===== src/rtl/fd_dx_pipe_if.sv =====
// Pipeline-control bus between the core datapath and the F/D + D/X latch controller.
// master: the datapath/hazard side that feeds fetch data and hazard inputs.
// slave : the pipe controller that owns the latches, PC enable and multdiv start.
interface fd_dx_pipe_if #(
    parameter int CNT_W = 16
);
    logic [31:0]      f_pc;
    logic [31:0]      f_insn;
    logic             stall_lw;
    logic             flush;
    logic             md_ready;
    logic [31:0]      fd_pc;
    logic [31:0]      fd_insn;
    logic [31:0]      dx_pc;
    logic [31:0]      dx_insn;
    logic             pc_en;
    logic             md_start;
    logic [CNT_W-1:0] stall_cycles;

    modport master (
        output f_pc, f_insn, stall_lw, flush, md_ready,
        input  fd_pc, fd_insn, dx_pc, dx_insn, pc_en, md_start, stall_cycles
    );

    modport slave (
        input  f_pc, f_insn, stall_lw, flush, md_ready,
        output fd_pc, fd_insn, dx_pc, dx_insn, pc_en, md_start, stall_cycles
    );
endinterface


===== src/rtl/fd_dx_pipe_ctrl.sv =====
// F/D and D/X pipeline latches with load-use stall, branch flush and
// mul/div sequencing; also drives the PC write enable and a saturating
// stall-cycle counter for performance debug.
module fd_dx_pipe_ctrl #(
    parameter int          CNT_W = 16,
    parameter logic [31:0] NOP   = 32'd0
) (
    input  logic          clock,
    input  logic          reset,
    fd_dx_pipe_if.slave   bus
);

    typedef enum logic [0:0] {
        ST_RUN     = 1'b0,
        ST_MD_WAIT = 1'b1
    } state_e;

    state_e           state_q,        state_d;
    logic [31:0]      fd_pc_q,        fd_pc_d;
    logic [31:0]      fd_insn_q,      fd_insn_d;
    logic [31:0]      dx_pc_q,        dx_pc_d;
    logic [31:0]      dx_insn_q,      dx_insn_d;
    logic [CNT_W-1:0] stall_cycles_q, stall_cycles_d;
    logic             pc_en_s;
    logic             md_start_s;
    logic             is_md_s;

    // Detect a mul/div sitting in D/X (major opcode 0, ALU op mul or div).
    always_comb begin
        is_md_s = 1'b0;
        if (dx_insn_q[31:27] == 5'b00000 &&
            (dx_insn_q[6:2] == 5'b00110 || dx_insn_q[6:2] == 5'b00111)) begin
            is_md_s = 1'b1;
        end else begin
            is_md_s = 1'b0;
        end
    end

    // Next-state, latch updates and combinational PC enable / multdiv start.
    always_comb begin
        state_d        = state_q;
        fd_pc_d        = fd_pc_q;
        fd_insn_d      = fd_insn_q;
        dx_pc_d        = dx_pc_q;
        dx_insn_d      = dx_insn_q;
        stall_cycles_d = stall_cycles_q;
        pc_en_s        = 1'b0;
        md_start_s     = 1'b0;

        if (reset) begin
            state_d        = ST_RUN;
            fd_pc_d        = 32'd0;
            fd_insn_d      = 32'd0;
            dx_pc_d        = 32'd0;
            dx_insn_d      = 32'd0;
            stall_cycles_d = {CNT_W{1'b0}};
        end else begin
            case (state_q)
                ST_RUN: begin
                    if (bus.flush) begin
                        // Squash both wrong-path slots; the load-use stall is moot.
                        pc_en_s   = 1'b1;
                        fd_pc_d   = 32'd0;
                        fd_insn_d = NOP;
                        dx_pc_d   = 32'd0;
                        dx_insn_d = NOP;
                    end else if (is_md_s) begin
                        // Launch the multdiv once and freeze the front end.
                        md_start_s = 1'b1;
                        state_d    = ST_MD_WAIT;
                    end else if (bus.stall_lw) begin
                        // Hold the consumer in F/D and insert one bubble behind the load.
                        dx_pc_d   = 32'd0;
                        dx_insn_d = NOP;
                    end else begin
                        pc_en_s   = 1'b1;
                        fd_pc_d   = bus.f_pc;
                        fd_insn_d = bus.f_insn;
                        dx_pc_d   = fd_pc_q;
                        dx_insn_d = fd_insn_q;
                    end
                end
                ST_MD_WAIT: begin
                    if (bus.md_ready) begin
                        // Result is ready: the mul/div leaves D/X on this edge.
                        pc_en_s   = 1'b1;
                        fd_pc_d   = bus.f_pc;
                        fd_insn_d = bus.f_insn;
                        dx_pc_d   = fd_pc_q;
                        dx_insn_d = fd_insn_q;
                        state_d   = ST_RUN;
                    end else begin
                        pc_en_s = 1'b0;
                    end
                end
                default: begin
                    state_d = ST_RUN;
                end
            endcase

            if (!pc_en_s && stall_cycles_q != {CNT_W{1'b1}}) begin
                stall_cycles_d = stall_cycles_q + {{(CNT_W-1){1'b0}}, 1'b1};
            end else begin
                stall_cycles_d = stall_cycles_q;
            end
        end
    end

    // State and latch registers; reset is folded into the next-state logic.
    always_ff @(posedge clock) begin
        state_q        <= state_d;
        fd_pc_q        <= fd_pc_d;
        fd_insn_q      <= fd_insn_d;
        dx_pc_q        <= dx_pc_d;
        dx_insn_q      <= dx_insn_d;
        stall_cycles_q <= stall_cycles_d;
    end

    assign bus.fd_pc        = fd_pc_q;
    assign bus.fd_insn      = fd_insn_q;
    assign bus.dx_pc        = dx_pc_q;
    assign bus.dx_insn      = dx_insn_q;
    assign bus.stall_cycles = stall_cycles_q;
    assign bus.pc_en        = pc_en_s;
    assign bus.md_start     = md_start_s;

endmodule

===== src/flat_wrapper.sv =====
// flat-port wrapper written by rule: the top's interface ports become plain ports
module fd_dx_pipe_ctrl_flat 
#(
    parameter int          CNT_W = 16,
    parameter logic [31:0] NOP   = 32'd0
)
  (clock, reset, bus_f_pc, bus_f_insn, bus_stall_lw, bus_flush, bus_md_ready, bus_fd_pc, bus_fd_insn, bus_dx_pc, bus_dx_insn, bus_pc_en, bus_md_start, bus_stall_cycles);
  fd_dx_pipe_if #(.CNT_W(CNT_W)) bus_i ();
  input  logic clock;
  input  logic reset;
  input wire logic [$bits(bus_i.f_pc)-1:0] bus_f_pc;
  input wire logic [$bits(bus_i.f_insn)-1:0] bus_f_insn;
  input wire logic [$bits(bus_i.stall_lw)-1:0] bus_stall_lw;
  input wire logic [$bits(bus_i.flush)-1:0] bus_flush;
  input wire logic [$bits(bus_i.md_ready)-1:0] bus_md_ready;
  output wire logic [$bits(bus_i.fd_pc)-1:0] bus_fd_pc;
  output wire logic [$bits(bus_i.fd_insn)-1:0] bus_fd_insn;
  output wire logic [$bits(bus_i.dx_pc)-1:0] bus_dx_pc;
  output wire logic [$bits(bus_i.dx_insn)-1:0] bus_dx_insn;
  output wire logic [$bits(bus_i.pc_en)-1:0] bus_pc_en;
  output wire logic [$bits(bus_i.md_start)-1:0] bus_md_start;
  output wire logic [$bits(bus_i.stall_cycles)-1:0] bus_stall_cycles;
  assign bus_i.f_pc = bus_f_pc;
  assign bus_i.f_insn = bus_f_insn;
  assign bus_i.stall_lw = bus_stall_lw;
  assign bus_i.flush = bus_flush;
  assign bus_i.md_ready = bus_md_ready;
  assign bus_fd_pc = bus_i.fd_pc;
  assign bus_fd_insn = bus_i.fd_insn;
  assign bus_dx_pc = bus_i.dx_pc;
  assign bus_dx_insn = bus_i.dx_insn;
  assign bus_pc_en = bus_i.pc_en;
  assign bus_md_start = bus_i.md_start;
  assign bus_stall_cycles = bus_i.stall_cycles;
  fd_dx_pipe_ctrl #(.CNT_W(CNT_W), .NOP(NOP)) u_core (.clock(clock), .reset(reset), .bus(bus_i));
endmodule

===== config.mk =====
export PLATFORM = ihp-sg13g2
export DESIGN_NAME = fd_dx_pipe_ctrl_flat
export DESIGN_NICKNAME = d
export VERILOG_FILES = /design/src/rtl/fd_dx_pipe_if.sv /design/src/rtl/fd_dx_pipe_ctrl.sv /design/src/flat_wrapper.sv
export SDC_FILE = /design/constraint.sdc
export NUM_CORES = 1
export LEC_CHECK = 0
export BUFFER_PORTS_ARGS = -buffer_cell sg13g2_buf_2
export CAP_MARGIN = 20
export CORE_ASPECT_RATIO = 0.7
export CORE_MARGIN = 18
export CORE_UTILIZATION = 47
export DETAILED_ROUTE_END_ITERATION = 10
export GPL_ROUTABILITY_DRIVEN = 0
export PLACE_DENSITY = 0.75
export SKIP_LAST_GASP = 1
export SLEW_MARGIN = 20
export SYNTH_ARGS = -nofsm -noshare
export SYNTH_HDL_FRONTEND = slang
export SYNTH_SLANG_ARGS = --single-unit

===== constraint.sdc =====
create_clock -name clock -period 1.13 [get_ports clock]
set_input_delay 0.113 -clock clock [delete_from_list [all_inputs] [get_ports clock]]
set_output_delay 0.113 -clock clock [all_outputs]
set_load 0.005 [all_outputs]

===== ihp-sg13g2_excerpts/config.mk =====
# Excerpt of ihp-sg13g2/config.mk
# The design's config.mk overrides what is set with ?=.
export DONT_USE_CELLS += \
sg13g2_lgcp_1 \
sg13g2_sighold \
sg13g2_slgcp_1 \
sg13g2_dfrbp_2
export IO_PLACER_V ?= Metal2
export IO_PLACER_H ?= Metal3
export MIN_ROUTING_LAYER    ?= Metal2
export MAX_ROUTING_LAYER    ?= Metal5

===== ihp-sg13g2_excerpts/tech.lef =====
# Excerpt of ihp-sg13g2/lef/sg13g2_tech.lef
LAYER Metal1
  TYPE ROUTING ;
  DIRECTION HORIZONTAL ;
  PITCH 0.42 ;
  WIDTH 0.16 ;
END Metal1
LAYER Metal2
  TYPE ROUTING ;
  DIRECTION VERTICAL ;
  PITCH 0.48 ;
  WIDTH 0.20 ;
END Metal2
LAYER Metal3
  TYPE ROUTING ;
  DIRECTION HORIZONTAL ;
  PITCH 0.42 ;
  WIDTH 0.20 ;
END Metal3
LAYER Metal4
  TYPE ROUTING ;
  DIRECTION VERTICAL ;
  PITCH 0.48 ;
  WIDTH 0.20 ;
END Metal4
LAYER Metal5
  TYPE ROUTING ;
  DIRECTION HORIZONTAL ;
  PITCH 0.42 ;
  WIDTH 0.20 ;
END Metal5
# Excerpt of ihp-sg13g2/lef/sg13g2_stdcell.lef
SITE CoreSite
  CLASS CORE ;
  SIZE 0.48 BY 3.78 ;
END CoreSite

===== ihp-sg13g2_excerpts/setRC.tcl =====
# Excerpt of ihp-sg13g2/setRC.tcl
# Resistance in kohm and capacitance in pF, per um of wire. Final timing uses extracted values instead.
set_layer_rc -layer Metal2 -resistance 2.53519E-03 -capacitance 1.69121E-04
set_layer_rc -layer Metal3 -resistance 1.54329E-03 -capacitance 1.82832E-04
set_layer_rc -layer Metal4 -resistance 6.31424E-04 -capacitance 1.66454E-04
set_layer_rc -layer Metal5 -resistance 6.84051E-04 -capacitance 8.57431E-05
set_wire_rc -signal -resistance 2.07259E-03 -capacitance 1.73072E-04
set_wire_rc -clock -resistance 2.48603E-03 -capacitance 1.44812E-04

===== ihp-sg13g2_excerpts/cells.lib =====
/* An excerpt, not the whole library; the values are those that the flow read. Cells: for some kinds
   of gate, the type with the most instances after synthesis of run 1. Some cells of the worst setup
   path after layout of run 1 are included. Delay tables are given for some arcs of that path. Other
   cells, attributes and tables are omitted. */
/* ihp-sg13g2/lib/sg13g2_stdcell_typ_1p20V_25C.lib */
library (sg13g2_stdcell_typ_1p20V_25C) {
  delay_model : table_lookup;
  capacitive_load_unit (1,pf);
  leakage_power_unit : "1pW";
  time_unit : "1ns";
  voltage_unit : "1V";
  nom_temperature : 25;
  nom_voltage : 1.2;
  operating_conditions (sg13g2_stdcell_typ_1p20V_25C) {
    process : 1;
    temperature : 25;
    voltage : 1.2;
  }
  lu_table_template (TIMING_DELAY_7x7ds1) {
    variable_1 : input_net_transition;
    variable_2 : total_output_net_capacitance;
  }
  cell (sg13g2_a21oi_1) {
    area : 9.072;
    cell_leakage_power : 114.477;
    pin (Y) {
      direction : "output";
      function : "!((A1*A2)+B1)";
    }
    pin (A1) {
      direction : "input";
      capacitance : 0.00301392;
      rise_capacitance : 0.00298592;
      fall_capacitance : 0.00304192;
    }
    pin (A2) {
      direction : "input";
      capacitance : 0.00304949;
      rise_capacitance : 0.00309582;
      fall_capacitance : 0.00300316;
    }
    pin (B1) {
      direction : "input";
      capacitance : 0.00287829;
      rise_capacitance : 0.0029488;
      fall_capacitance : 0.00280779;
    }
  }
  cell (sg13g2_buf_8) {
    area : 23.5872;
    pin (X) {
      direction : "output";
      function : "A";
      timing () {
        related_pin : "A";
        timing_sense : positive_unate;
        timing_type : combinational;
        cell_fall (TIMING_DELAY_7x7ds1) {
          index_1 ("0.0186, 0.0966, 0.174, 0.3294, 0.6408, 1.263, 2.5074");
          index_2 ("0.001, 0.1872, 0.312, 0.5184, 0.864, 1.44, 2.4");
          values ( \
            "0.0630408, 0.128584, 0.164302, 0.222447, 0.319423, 0.480942, 0.749679", \
            "0.100198, 0.166951, 0.202729, 0.260967, 0.357986, 0.519298, 0.787991", \
            "0.124937, 0.193854, 0.229647, 0.287936, 0.384826, 0.546217, 0.814808", \
            "0.160674, 0.234479, 0.270332, 0.328381, 0.425315, 0.58644, 0.855168", \
            "0.209615, 0.292884, 0.329405, 0.386781, 0.483137, 0.643491, 0.912004", \
            "0.270826, 0.368124, 0.405768, 0.465241, 0.5607, 0.720198, 0.98756", \
            "0.347584, 0.465706, 0.509064, 0.569767, 0.666411, 0.82741, 1.09411" \
          );
        }
      }
    }
    pin (A) {
      direction : "input";
      capacitance : 0.00856578;
      rise_capacitance : 0.00870885;
      fall_capacitance : 0.00842272;
    }
  }
  cell (sg13g2_dfrbpq_1) {
    area : 48.9888;
    cell_leakage_power : 510.516;
    pin (Q) {
      direction : "output";
      function : "IQ";
      timing () {
        related_pin : "CLK";
        timing_sense : non_unate;
        timing_type : rising_edge;
        cell_fall (TIMING_DELAY_7x7ds1) {
          index_1 ("0.0186, 0.0966, 0.174, 0.3294, 0.6408, 1.263, 2.5074");
          index_2 ("0.001, 0.0234, 0.039, 0.0648, 0.108, 0.18, 0.3");
          values ( \
            "0.154285, 0.209118, 0.243731, 0.300859, 0.396453, 0.555453, 0.820278", \
            "0.191894, 0.246853, 0.281603, 0.338701, 0.434144, 0.593605, 0.857955", \
            "0.217177, 0.272107, 0.306819, 0.363899, 0.459339, 0.618299, 0.883161", \
            "0.253708, 0.308658, 0.343414, 0.400468, 0.495945, 0.654813, 0.919667", \
            "0.304544, 0.359502, 0.394272, 0.451322, 0.546755, 0.705678, 0.97054", \
            "0.373717, 0.428682, 0.463415, 0.520528, 0.615938, 0.774976, 1.03977", \
            "0.460282, 0.51517, 0.549932, 0.607023, 0.702482, 0.861511, 1.12629" \
          );
        }
      }
    }
    pin (CLK) {
      direction : "input";
      capacitance : 0.00276968;
      rise_capacitance : 0.00296935;
      fall_capacitance : 0.00253673;
    }
    pin (D) {
      direction : "input";
      capacitance : 0.00141962;
      rise_capacitance : 0.00140953;
      fall_capacitance : 0.00142972;
    }
    pin (RESET_B) {
      direction : "input";
      capacitance : 0.00508666;
      rise_capacitance : 0.00509659;
      fall_capacitance : 0.00507838;
    }
    ff (IQ,IQN) {
      clear : "RESET_B'";
      clocked_on : "CLK";
      next_state : "D";
    }
  }
  cell (sg13g2_inv_1) {
    area : 5.4432;
    cell_leakage_power : 63.0032;
    pin (Y) {
      direction : "output";
      function : "!(A)";
    }
    pin (A) {
      direction : "input";
      capacitance : 0.00286745;
      rise_capacitance : 0.0029192;
      fall_capacitance : 0.00281571;
    }
  }
  cell (sg13g2_nand2_1) {
    area : 7.2576;
    cell_leakage_power : 81.2456;
    pin (Y) {
      direction : "output";
      function : "!(A*B)";
    }
    pin (A) {
      direction : "input";
      capacitance : 0.00288593;
      rise_capacitance : 0.00292764;
      fall_capacitance : 0.00284422;
    }
    pin (B) {
      direction : "input";
      capacitance : 0.00297812;
      rise_capacitance : 0.00309603;
      fall_capacitance : 0.0028602;
    }
  }
  cell (sg13g2_nand2_2) {
    area : 10.8864;
    pin (Y) {
      direction : "output";
      function : "!(A*B)";
      timing () {
        related_pin : "A";
        timing_sense : negative_unate;
        timing_type : combinational;
        cell_fall (TIMING_DELAY_7x7ds1) {
          index_1 ("0.0186, 0.0966, 0.174, 0.3294, 0.6408, 1.263, 2.5074");
          index_2 ("0.001, 0.0468, 0.078, 0.1296, 0.216, 0.36, 0.6");
          values ( \
            "0.027759, 0.128487, 0.194985, 0.3049, 0.488909, 0.795165, 1.30555", \
            "0.0486642, 0.169885, 0.237191, 0.347275, 0.531201, 0.837848, 1.34838", \
            "0.0604594, 0.205843, 0.277278, 0.388975, 0.572965, 0.879277, 1.39052", \
            "0.0763355, 0.262417, 0.345925, 0.467489, 0.655471, 0.962134, 1.4726", \
            "0.099341, 0.346731, 0.452737, 0.598365, 0.809961, 1.12933, 1.64114", \
            "0.131764, 0.467953, 0.607116, 0.796369, 1.05556, 1.42464, 1.97195", \
            "0.178595, 0.631576, 0.82412, 1.07624, 1.41814, 1.88283, 2.53313" \
          );
        }
      }
    }
    pin (A) {
      direction : "input";
      capacitance : 0.00559162;
      rise_capacitance : 0.00568422;
      fall_capacitance : 0.00549903;
    }
    pin (B) {
      direction : "input";
      capacitance : 0.00571313;
      rise_capacitance : 0.00595231;
      fall_capacitance : 0.00547395;
    }
  }
}

Word-level counts from Yosys, hierarchy flattened
Index checks and enable logic that the tools add are counted.

Reduce and logical (&&, ||, !) cells: 7. Add/subtract/negate cells: 1. Equality and inequality tests: 6. Bitwise gates (word level): 1. Muxes and demuxes: 34.

Operator list (count): $mux W32 (16); $pmux W32 S2 (4); $add A16 B1 Y16 const B (1); $ne A16 B16 Y1 const B (1); $mux W1 (12); $eq A5 B3 Y1 const B (2); $ne A3 B3 Y1 const B (2); $logic_not A5 Y1 (1); $pmux W1 S2 (2); $reduce_and A3 Y1 (1); $logic_and A1 B1 Y1 (2); $ne A2 B2 Y1 const B (1); $reduce_and A2 Y1 (1); $logic_not A1 Y1 (1); $logic_or A1 B1 Y1 (1); $not A1 Y1 (1).

Flip-flop bits (word level): 145. Input port bits: 69. Output and inout bits: 146.

Logic depth before layout (Yosys ltp)
Gate-level depths: netlist of run 1.

Depth after elaboration: 10. Mapped depth: 9.

Worst setup path before layout of run 1
No wires, ideal clock.

Path type: register to register. Start: register u_core.state_q. End: register u_core.stall_cycles_q[10] (netlist: u_core.bus.stall_cycles[10]). Arrival: 1052 ps. Buffers on the path: 4. Slack: -44 ps. Cell stages (with the launch flop): 10. Data required time: 1008 ps. Setup time: 122 ps. Cells stage by stage: dfrbpq_1 > buf_8 > nor4_2 > nand4_1 > buf_4 > and2_1 > buf_4 > buf_16 > nor3_2 > mux2_1.

Longest elaborated chain between the ends: 5.

RTL lines: start: declaration (RTL line fd_dx_pipe_ctrl.sv:18) `state_e state_q, state_d;`; start signal: assignment (RTL line fd_dx_pipe_ctrl.sv:111) `state_q <= state_d;`; $not A1 Y1 (RTL line fd_dx_pipe_ctrl.sv:58) `case (state_q)`; $pmux W1 S2 * (RTL line fd_dx_pipe_ctrl.sv:58); $mux W1 * (RTL line fd_dx_pipe_ctrl.sv:50) `if (reset) begin`; $logic_not A1 Y1 * (RTL line fd_dx_pipe_ctrl.sv:101) `if (!pc_en_s && stall_cycles_q != {CNT_W{1'b1}}) begin`; $logic_and A1 B1 Y1 * (RTL line fd_dx_pipe_ctrl.sv:101); end signal: assignment (RTL line fd_dx_pipe_ctrl.sv:116) `stall_cycles_q <= stall_cycles_d;`; end: declaration (RTL line fd_dx_pipe_ctrl.sv:23) `logic [CNT_W-1:0] stall_cycles_q, stall_cycles_d;`.

Every way passes the cells marked *; elsewhere a longest branch is shown, timed or not. The select of a mux whose other input is x is not followed. A chain may end at the register's enable or synchronous reset.

Final worst setup path of run 1
Start: register u_core.state_q. End: output bus_pc_en.

Longest elaborated chain between the ends: 4.

RTL lines: $not A1 Y1 (RTL line fd_dx_pipe_ctrl.sv:58); $pmux W1 S2 * (RTL line fd_dx_pipe_ctrl.sv:58); $mux W1 * (2 in series) (RTL line fd_dx_pipe_ctrl.sv:50); end: declaration (RTL line flat_wrapper.sv:20) `output wire logic [$bits(bus_i.pc_en)-1:0] bus_pc_en;`.

Marks and branches as above.

Cells and area after synthesis of run 1, for the excerpt's cell types
Instances and area: dfrbpq_1 (count 145, total area 7103.4 um^2); nand2_1 (count 131, total area 950.7 um^2); a21oi_1 (count 69, total area 626.0 um^2); inv_1 (count 68, total area 370.1 um^2); buf_8 (count 3, total area 70.8 um^2); nand2_2 (count 1, total area 10.9 um^2); other types (23) (count 259, total area 2570.9 um^2); total (count 676, total area 11702.8 um^2).

Cell delays on the worst setup path of the routed design of run 1
With extracted wires. A load is pins plus wire; the timer also models wire resistance, so a delay can differ from the table's value at that load.

Path type: register to output. Clock arrival at the launching flip-flop: 0.3602 ns.

Arcs: dfrbpq_1 (timing arc CLK -> Q, edges rise -> fall, wire delay to the input 0.0000 ns, slew at the input 0.0273 ns, fanout 5, load 0.0206 pF, arc delay 0.2064 ns); buf_1 (timing arc A -> X, edges fall -> fall, wire delay to the input 0.0001 ns, slew at the input 0.0709 ns, fanout 1, load 0.0057 pF, arc delay 0.0864 ns); a22oi_1 (timing arc A1 -> Y, edges fall -> rise, wire delay to the input 0.0001 ns, slew at the input 0.0285 ns, fanout 2, load 0.0134 pF, arc delay 0.1308 ns); buf_2 (timing arc A -> X, edges rise -> rise, wire delay to the input 0.0002 ns, slew at the input 0.1462 ns, fanout 4, load 0.0270 pF, arc delay 0.1498 ns); nand2_2 (timing arc A -> Y, edges rise -> fall, wire delay to the input 0.0001 ns, slew at the input 0.0674 ns, fanout 2, load 0.0162 pF, arc delay 0.0783 ns); buf_8 (timing arc A -> X, edges fall -> fall, wire delay to the input 0.0002 ns, slew at the input 0.0650 ns, fanout 2, load 0.0268 pF, arc delay 0.0942 ns); buf_16 (timing arc A -> X, edges fall -> fall, wire delay to the input 0.0006 ns, slew at the input 0.0265 ns, fanout 2, load 0.0144 pF, arc delay 0.0693 ns); nor2_2 (timing arc B -> Y, edges fall -> rise, wire delay to the input 0.0002 ns, slew at the input 0.0190 ns, fanout 1, load 0.0032 pF, arc delay 0.0380 ns); buf_2 (timing arc A -> X, edges rise -> rise, wire delay to the input 0.0000 ns, slew at the input 0.0424 ns, fanout 1, load 0.0091 pF, arc delay 0.0799 ns).

Arrival: 1.2950 ns. Data required time: 1.0170 ns. Slack: -0.2780 ns.

==> results of run 1 <==
critical path, stage by stage (launching register included):
cell	delay, ns
dfrbpq_1	0.21
buf_1	0.09
a22oi_1	0.13
buf_2	0.15
nand2_2	0.08
buf_8	0.09
buf_16	0.07
nor2_2	0.04
buf_2	0.08
routing by layer:
metal   global-route usage  part of all wire  routed length [um]
Metal5                   0           0.00068                  25
Metal4             0.00915             0.059                2180
Metal3               0.176              0.39               14400
Metal2               0.309              0.55               20200
layout make-up:
type                            count  area [um2]  area share
Clock buffer                       49        1500      0.0779
Clock inverter                     15        81.6     0.00423
Inverter                           68         370      0.0192
Multi-Input combinational cell    408        3880       0.201
Sequential cell                   145        7110       0.368
Tie cell                          145        1050      0.0545
Timing Repair Buffer              421        5320       0.276
through the flow:
stage | TNS, ns | setup slack (ns) | power [mW] | cell area [um2] | cells
4_1_cts | -23.13 | -0.267 | 14.1 | 18800 | 1245
5_1_grt | -38.24 | -0.360 | 14.6 | 19300 | 1251
3_5_place_dp | -11.96 | -0.143 | 7.81 | 15500 | 1099
3_3_place_gp | -5.48 | -0.0904 | 7.80 | 15500 | 1099
6_report | -27.62 | -0.278 | 14.3 | 19300 | 1251
2_1_floorplan | 0 | 0.00214 | 7.47 | 12800 | 820
kinds of logic after synthesis:
logic type,after synthesis,synth area share
compound gates,140,0.111
simple gates,259,0.187
xor+xnor,3,0.00372
buf+inv,122,0.0812
flops,145,0.607
mux,6,0.00930
other cells,1,0.000620
Yosys cell counts:
cell type / count
inv_1: 68
tiehi: 1
nand3_1: 68
o21ai_1: 64
buf_8: 3
buf_16: 1
nor2_1: 15
and3_1: 4
nor4_2: 2
nand2b_1: 3
nor3_1: 6
mux2_1: 6
xnor2_1: 3
nand2_1: 131
nor3_2: 3
and4_1: 5
buf_4: 8
buf_1: 18
a21oi_2: 1
nor2b_1: 7
a221oi_1: 4
a22oi_1: 2
dfrbpq_1: 145
a21oi_1: 69
buf_2: 24
and2_1: 7
nand2_2: 1
nor4_1: 1
nand4_1: 6
worst paths after layout:
path,slack [ns],cells past startpoint,to
worst max-delay path,-0.28,8,bus_pc_en
worst min-delay path,0.1,3,u_core.state_q
worst max register to register,-0.28,12,u_core.bus.fd_pc[18]
worst min register to register,0.28,2,u_core.bus.dx_pc[8]
sequential cells by signal, indices dropped and copies added (netlist names):
| register | flops |
|---|---|
| u_core.bus.dx_insn | 32 |
| u_core.bus.dx_pc | 32 |
| u_core.bus.fd_insn | 32 |
| u_core.bus.fd_pc | 32 |
| u_core.bus.stall_cycles | 16 |
| u_core.state_q | 1 |
power breakdown:
group          total [mW]  switching, mW  internal [mW]
combinational       0.901          0.429          0.473
clock                6.19           1.96           4.23
sequential           7.17         0.0678           7.10
what timing repair did:
| action | CTS | global route |
|---|---|---|
| setup buffers | 17 | 7 |
| gates resized for setup | 61 | 68 |
| endpoints found under the setup margin | 146 | 146 |
| pin swaps | 19 | 14 |
| hold buffers | 65 | 0 |
| endpoints found under the hold margin | 64 | 0 |
==> results.md, run 1 <==
* Critical path peak fanout at 5
* Final min period at 1.41 ns
* Synth Register Bits at 145
* # Taps at 0
* Initial antenna violation count at 0
* WHS at 0.0960 ns
* Reg clk slew, reported paths at 0.03 ns
* Max Cap Viol at 0
* Clk sinks at 145
* Max-slew violation total from the final report at 0
* Worst hold path class: input port to flip-flop
* Status: finished with violations
* Yosys cell types at 29
* Warnings, synthesis at 1
* Synthesized area per cell at 17.3 um2
* Period utilisation layout at 1.25
* Hpwl dp at 22,900 um
* Leak pwr at 505 nW
* Seq/Total Area, Yosys at 0.607
* Setup-failing EPs final at 146
* Most frequent cells in the layout: buf_2, tiehi, dfrbpq_1
* Clock tree from TritonCTS: done
* Clk buf depth at 3
* Via count at 6,825
* GRT Total Usage at 0.119
* First-pass GRT wire length at 51,200 um
* Routed len/inst at 29.4 um
* Synth Instances at 676
* Aggregate global routing overflow at 0
* Nets at 1,307
* Initial Util at 0.484
* Most common cell after layout, fill and taps aside: buf_2
* Core area at 24,200 um2
* Startpoint Class: flip-flop
* Die Wd at 225 um
* Pwr per Cell Area at 738 nW/um2
* Num rows at 34
* Antenna diodes at 0
* Critical Path Start: u_core.state_q
* Highest ir drop seen on vdd at 13.2 mV
* Critical path type: flip-flop to output port
* PortBufs at 214
* Root buf cell: buf_8
* Final hold violation count at 0
* Fmax at 710 MHz
* DR DRC count at 0
* Synth top area share at 0.607
* Final core occ at 0.799
* CTS buffer count at 49
* Die ar. at 37,700 um2
* Antenna-violating nets left at 0
* Post-Syn Area at 11,700 um2
* Share of cells above drive strength 1 at 0.325
* Synth-to-Final Area Change at 65.0%
* Largest net degree at the start of global routing at 17
* Number of global-route vias before repair at 6,765
* Top post-synthesis cells by area: dfrbpq_1, nand2_1, a21oi_1
* DR iter-0 viols at 481
* Failing checks: max-fanout violations, negative setup slack
* Filler cells at 878
* Required @ worst endpoint at 1.02 ns
* Post-route clock skew at 0.0234 ns
* Final WS setup at -0.278 ns
* H-tree Lvls at 5
* Worst Setup End Kind: output port
* Leading area contributor after synthesis: dfrbpq_1
* Relative slew slack at 0.913
* Routed vias/inst at 5.46
* DR pass1 iterations at 4
* Skew-Pair Late Insertion Delay at 0.38 ns
* Worst Max-Slew Pin Slew at 0.217 ns
* Worst r2r src: u_core.bus.dx_insn[6]
* Die H at 168 um
* Ports at 215
* Max-fanout violation count at 1
* HP Start: reset
* Post-Route WL at 36,700 um
* RSZ-0062 raised after global routing: true
* Arr. time, crit path at 1.29 ns
Power figures use the tool's default switching activity.
==> run 2: changes to the inputs <==
--- a/config.mk
+++ b/config.mk
@@ -9,10 +9,10 @@
 export CAP_MARGIN = 20
 export CORE_ASPECT_RATIO = 0.7
 export CORE_MARGIN = 18
-export CORE_UTILIZATION = 47
+export CORE_UTILIZATION = 55
 export DETAILED_ROUTE_END_ITERATION = 10
 export GPL_ROUTABILITY_DRIVEN = 0
-export PLACE_DENSITY = 0.75
+export PLACE_DENSITY = 0.83
 export SKIP_LAST_GASP = 1
 export SLEW_MARGIN = 20
 export SYNTH_ARGS = -nofsm -noshare
==> constraint.sdc (replaced) <==
create_clock -name clock -period 1.8 [get_ports clock]
set_input_delay 0.18 -clock clock [delete_from_list [all_inputs] [get_ports clock]]
set_output_delay 0.18 -clock clock [all_outputs]
set_load 0.005 [all_outputs]
==> results.md, run 2 (synthesis gave the netlist of run 1 again) <==
* Status: finished with violations
* Failing checks: max-fanout violations
* First-pass GRT wire length at 47,600 um (-7.0%)
* Final core occ at 0.813 (+0.0148)
* Setup-failing EPs final at 0 (-100%)
* Post-route clock skew at 0.0101 ns (-0.0133 ns)
* Setup TNS Final at 0 ns (+27.62 ns)
* Ports at 215 (unchanged)
* Routed len/inst at 27.5 um (-6.3%)
* Critical path type: flip-flop to flip-flop
* Die Wd at 210 um (-6.3%)
* Largest net degree at the start of global routing at 17 (unchanged)
* Max-slew violation total from the final report at 0 (unchanged)
* DR DRC count at 0 (unchanged)
* Skew-Pair Late Insertion Delay at 0.37 ns (about the same)
* Aggregate global routing overflow at 0 (unchanged)
* Clk sinks at 145 (unchanged)
* Required @ worst endpoint at 2.03 ns (+1.01 ns)
* Pwr per Cell Area at 512 nW/um2 (-31%)
* Final min period at 1.57 ns
* Hpwl dp at 21,500 um (-6.0%)
* Period utilisation layout at 0.871
* Max-fanout violation count at 1 (unchanged)
* H-tree Lvls at 5 (unchanged)
* Final hold violation count at 0 (unchanged)
* Via count at 6,393 (-6.3%)
* Startpoint Class: flip-flop
* Relative slew slack at 0.885 (-0.0283)
* DR pass1 iterations at 5 (+1)
* Worst hold path class: input port to flip-flop
* Num rows at 32 (-5.9%)
* Post-Route WL at 32,100 um (-13%)
* Worst Setup End Kind: flip-flop
* Core area at 21,000 um2 (-13%)
* CTS buffer count at 49 (unchanged)
* Initial antenna violation count at 0 (unchanged)
* Sw power at 1.45 mW (-41%)
* Root buf cell: buf_8
* Synth-to-Final Area Change at 46.1%
* DR iter-0 viols at 413 (-14%)
* Most frequent cells in the layout: buf_2, dfrbpq_1, tiehi
* Worst R2R Setup Slack at 0.23 ns (+0.51 ns)
* Logic pwr share at 0.047 (-0.016)
* Nets at 1,224 (-6.4%)
* Die H at 158 um (-5.9%)
* Reg clk slew, reported paths at 0.03 ns (about the same)
* Antenna-violating nets left at 0 (unchanged)
* Arr. time, crit path at 1.80 ns (+0.51 ns)
* Number of global-route vias before repair at 6,406 (-5.3%)
* Most common cell after layout, fill and taps aside: buf_2
* PortBufs at 214 (unchanged)
* Filler cells at 789 (-10%)
* Internal cell power at 7.30 mW (-38%)
* Clk buf depth at 3 (unchanged)
* Routed vias/inst at 5.47 (+0.33%)
* Highest ir drop seen on vdd at 5.43 mV (-59%)
* Share of cells above drive strength 1 at 0.242 (-0.0822)
* RSZ-0062 raised after global routing: false
* Fmax at 638 MHz
* Net Sw Frac at 0.166 (-0.00580)
* Clock tree from TritonCTS: done
* Critical path peak fanout at 7 (+2)
* Leak pwr at 389 nW (-23%)
* Worst Max-Slew Pin Slew at 0.288 ns (+0.0710 ns)
* Resized cells post-CTS at 0 (-100%)
* Initial Util at 0.557 (+0.0729)
* # Taps at 0 (unchanged)
* GRT Total Usage at 0.127 (+0.00812)
* Max Cap Viol at 0 (unchanged)
* Sequential Power Share at 0.514 (+0.011)
* Power share of the clock group at 0.439 (+0.005)
* Die ar. at 33,200 um2 (-12%)
* Antenna diodes at 0 (unchanged)
-- run 2: critical path, cell delays in order, from the launching register on --
cell and delay, ns:
dfrbpq_1 0.24, nor2_1 0.06, a22oi_1 0.24, and2_1 0.24, buf_1 0.19, buf_1 0.22
nand3_1 0.14, a21oi_1 0.11
-- run 2: power by group through the flow --
stage	combinational [mW]	clock, mW	sequential [mW]
after detailed placement	0.319	0	4.53
after global placement	0.313	0	4.53
after CTS	0.383	3.83	4.50
after global routing	0.453	4.02	4.50
final	0.412	3.85	4.50
after floorplan	0.167	0	4.52
-- run 2: final cells by class --
| type | count | area [um2] | area share |
|---|---|---|---|
| Inverter | 68 | 370 | 0.0216 |
| Clock buffer | 49 | 1500 | 0.0880 |
| Timing Repair Buffer | 338 | 3340 | 0.196 |
| Sequential cell | 145 | 7100 | 0.415 |
| Clock inverter | 15 | 81.6 | 0.00478 |
| Multi-Input combinational cell | 408 | 3640 | 0.213 |
| Tie cell | 145 | 1050 | 0.0616 |
-- run 2: worst paths after layout --
| check | from | cells past startpoint | endpoint |
|---|---|---|---|
| max reg2reg | u_core.state_q | 7 | u_core.bus.fd_pc[14] |
| max | u_core.state_q | 7 | u_core.bus.fd_pc[14] |
| min reg2reg | u_core.bus.dx_pc[31] | 2 | u_core.bus.dx_pc[31] |
| min | bus_f_pc[4] | 3 | u_core.bus.fd_pc[4] |
-- run 2: metrics by stage --
stage	instances	total power, mW	hold slack, ns	instance area (um2)	setup WS (ns)
after floorplan	820	4.69	0.270	12700	0.626
after global placement	1053	4.84	0.271	14700	0.297
after detailed placement	1053	4.85	0.275	14700	0.178
after CTS	1161	8.70	0.00165	17000	0.186
after global routing	1168	8.98	0.00139	17100	0.107
final	1168	8.76	0.00909	17100	0.232
-- run 2: per-layer routing --
layer / GRT usage / routed length [um] / vias to the layer above
Metal1: - / - / 3176
Metal2: 0.345 / 17300 / 2995
Metal3: 0.184 / 13200 / 222
Metal4: 0.00418 / 1550 / 0
Metal5: 0 / 0 / -
-- run 2: timing repair --
action                                 4_1_cts  5_1_grt
setup endpoints to repair                    0        7
endpoints found under the hold margin       44        7
setup buffers                                0        1
hold buffers                                44        6
==> run 3: changes to the inputs <==
--- a/config.mk
+++ b/config.mk
@@ -7,7 +7,6 @@
 export LEC_CHECK = 0
 export BUFFER_PORTS_ARGS = -buffer_cell sg13g2_buf_2
 export CAP_MARGIN = 20
-export CORE_ASPECT_RATIO = 0.7
 export CORE_MARGIN = 18
 export CORE_UTILIZATION = 55
 export DETAILED_ROUTE_END_ITERATION = 10
==> results.md, run 3 (synthesis gave the netlist of run 1 again) <==
* Status: finished with violations
* Failing checks: max-fanout violations
* Highest ir drop seen on vdd at 25.0 mV (+360%)
* Initial antenna violation count at 0 (unchanged)
* HP Start: bus_f_pc[26]
* # Taps at 0 (unchanged)
* DR pass1 iterations at 4 (-1)
* Aggregate global routing overflow at 0 (unchanged)
* Root buf cell: buf_8
* Clk sinks at 145 (unchanged)
* Die H at 182 um (+15%)
* Worst Setup End Kind: flip-flop
* Core area at 20,900 um2 (-0.60%)
* Final hold violation count at 0 (unchanged)
* Power share of the clock group at 0.439 (about the same)
* Slowest-stage cell, CP: dfrbpq_1
* Most common cell after layout, fill and taps aside: buf_2
* Hpwl dp at 21,100 um (-2.1%)
* Die ar. at 33,100 um2 (-0.50%)
* Min-Delay Endpoint: u_core.bus.fd_pc[26]
* Num rows at 38 (+19%)
* Max-slew violation total from the final report at 0 (unchanged)
* Die Wd at 182 um (-14%)
* Routed len/inst at 27.7 um (+0.51%)
* Clock tree from TritonCTS: done
* Post-route clock skew at 0.0163 ns (+0.00611 ns)
* Routed vias/inst at 5.47 (about the same)
* Nets at 1,242 (+1.5%)
* Worst path bufs/invs at 2 (unchanged)
* Relative slew slack at 0.898 (+0.0126)
* Crit-path max cell delay at 0.24 ns (about the same)
* Ports at 215 (unchanged)
* Arr. time, crit path at 1.84 ns (+0.04 ns)
* Antenna diodes at 0 (unchanged)
* WP depth at 7 (unchanged)
* Initial Util at 0.560 (+0.00339)
* Highest metal used: Metal5
* DR WL Metal4 at 1720 um (+11%)
* Top Family by Delay on Critical Path: simple AND/OR/NAND/NOR gates
* Net Sw Frac at 0.168 (+0.00169)
* Max-fanout violation count at 1 (unchanged)
* PortBufs at 214 (unchanged)
* Most frequent cells in the layout: buf_2, dfrbpq_1, tiehi
* Worst hold path class: input port to flip-flop
* Clk buf depth at 3 (unchanged)
* First-pass GRT wire length at 48,600 um (+2.1%)
* Critical path type: flip-flop to flip-flop
* Worst slack, placed at 0.192 ns (+0.0145 ns)
* R2R depth at 7 (unchanged)
* Metal3 routed WL at 12,900 um (-2.6%)
* Critical path peak fanout at 8 (+1)
* Final min period at 1.60 ns (+0.0353 ns)
* Post-Route WL at 32,800 um (+2.1%)
* Leak pwr at 375 nW (-3.4%)
* Via count at 6,487 (+1.5%)
* Number of global-route vias before repair at 6,428 (+0.34%)
* Setup TNS Final at 0 ns (unchanged)
* Sequential Power Share at 0.511 (-0.003)
* Share of cells above drive strength 1 at 0.232 (-0.0104)
* Logic pwr share at 0.049 (+0.002)
* RSZ-0062 raised after global routing: false
* Crit-path cells: nor2_1 > a22oi_1 > and2_1 > buf_1 > buf_1 > nand3_1 > a21oi_1
* DR DRC count at 0 (unchanged)
* CTS buffer count at 49 (unchanged)
* Fmax at 624 MHz (-2.2%)
* Antenna-violating nets left at 0 (unchanged)
* Worst r2r src: u_core.state_q
* Sw power at 1.48 mW (+1.4%)
* Required @ worst endpoint at 2.03 ns (about the same)
* Reg clk slew, reported paths at 0.03 ns (about the same)
* Internal cell power at 7.32 mW (+0.20%)
* Worst Max-Slew Pin Slew at 0.257 ns (-0.0316 ns)
* GRT Total Usage at 0.131 (+0.00369)
* H-tree Lvls at 5 (unchanged)
* CP dominant cell by count: buf_1
* Period utilisation layout at 0.891 (+0.0196)
* Max Cap Viol at 0 (unchanged)
* Final WS setup at 0.197 ns (-0.0353 ns)
* Critical R2R Capture: u_core.bus.fd_insn[9]
* Depth of the worst hold-timing path at 3 (unchanged)
* Wl on Metal2 at 18,200 um (+4.7%)
* Synth-to-Final Area Change at 47.8%
* Skew-Pair Late Insertion Delay at 0.37 ns (about the same)
* Pwr per Cell Area at 508 nW/um2 (-0.79%)
* Worst R2R Setup Slack at 0.20 ns (-0.04 ns)
* Startpoint Class: flip-flop
* DR iter-0 viols at 468 (+13%)
* Setup-failing EPs final at 0 (unchanged)
* Largest net degree at the start of global routing at 17 (unchanged)
-- run 3: worst max path at each step --
stage	start	end	slack [ns]
2_1_floorplan	u_core.state_q	u_core.bus.stall_cycles[10]	0.63
3_3_place_gp	bus_flush	u_core.bus.fd_insn[28]	0.28
3_5_place_dp	bus_flush	u_core.bus.fd_pc[31]	0.19
4_1_cts	u_core.bus.dx_insn[5]	bus_pc_en	0.06
5_1_grt	u_core.bus.dx_insn[5]	bus_pc_en	0.05
6_report	u_core.state_q	u_core.bus.fd_insn[9]	0.20
-- run 3: area by class of cell --
class	instances	area, um2
sequential	145	7100
multi-input combinational	408	3640
fill	734	3590
timing repair buffer	356	3550
clock buffer	49	1500
tie	145	1050
inverter	68	370
clock inverter	15	81.6
-- run 3: per-stage QoR --
step	hold WS, ns	std cells	util	power, mW	area, um2
after CTS	0.000832	1178	0.824	8.73	17200
after detailed placement	0.276	1057	0.703	4.85	14700
after global routing	0.0213	1186	0.828	9.01	17300
final	0.0279	1186	0.828	8.79	17300
after global placement	0.271	1057	0.703	4.84	14700
after floorplan	0.270	820	-	4.69	12700
-- run 3: layer usage --
metal / vias up / track usage
Metal5: - / 0
Metal4: 5 / 0.00777
Metal3: 270 / 0.178
Metal2: 3006 / 0.361
Metal1: 3206 / -
-- run 3: power by group through the flow --
stage / combinational [mW] / sequential (mW) / clock (mW)
global route: 0.472 / 4.50 / 4.03
detailed placement: 0.320 / 4.53 / 0
floorplan: 0.167 / 4.52 / 0
global placement: 0.313 / 4.53 / 0
CTS: 0.404 / 4.49 / 3.83
finish: 0.432 / 4.50 / 3.86
-- run 3: what timing repair did --
| action | 4_1_cts | 5_1_grt |
|---|---|---|
| endpoints found under the hold margin | 57 | 4 |
| setup buffers | 0 | 4 |
| resized for setup | 0 | 1 |
| hold buffers | 57 | 4 |
| setup endpoints to repair | 0 | 16 |
-- run 3: worst min-delay path, delay by kind of cell --
kind	cells	cell delay (ns)
and+or+nand+nor	1	0.04
AOI/OAI and AO/OA	1	0.06
buffers and inverters	1	0.06
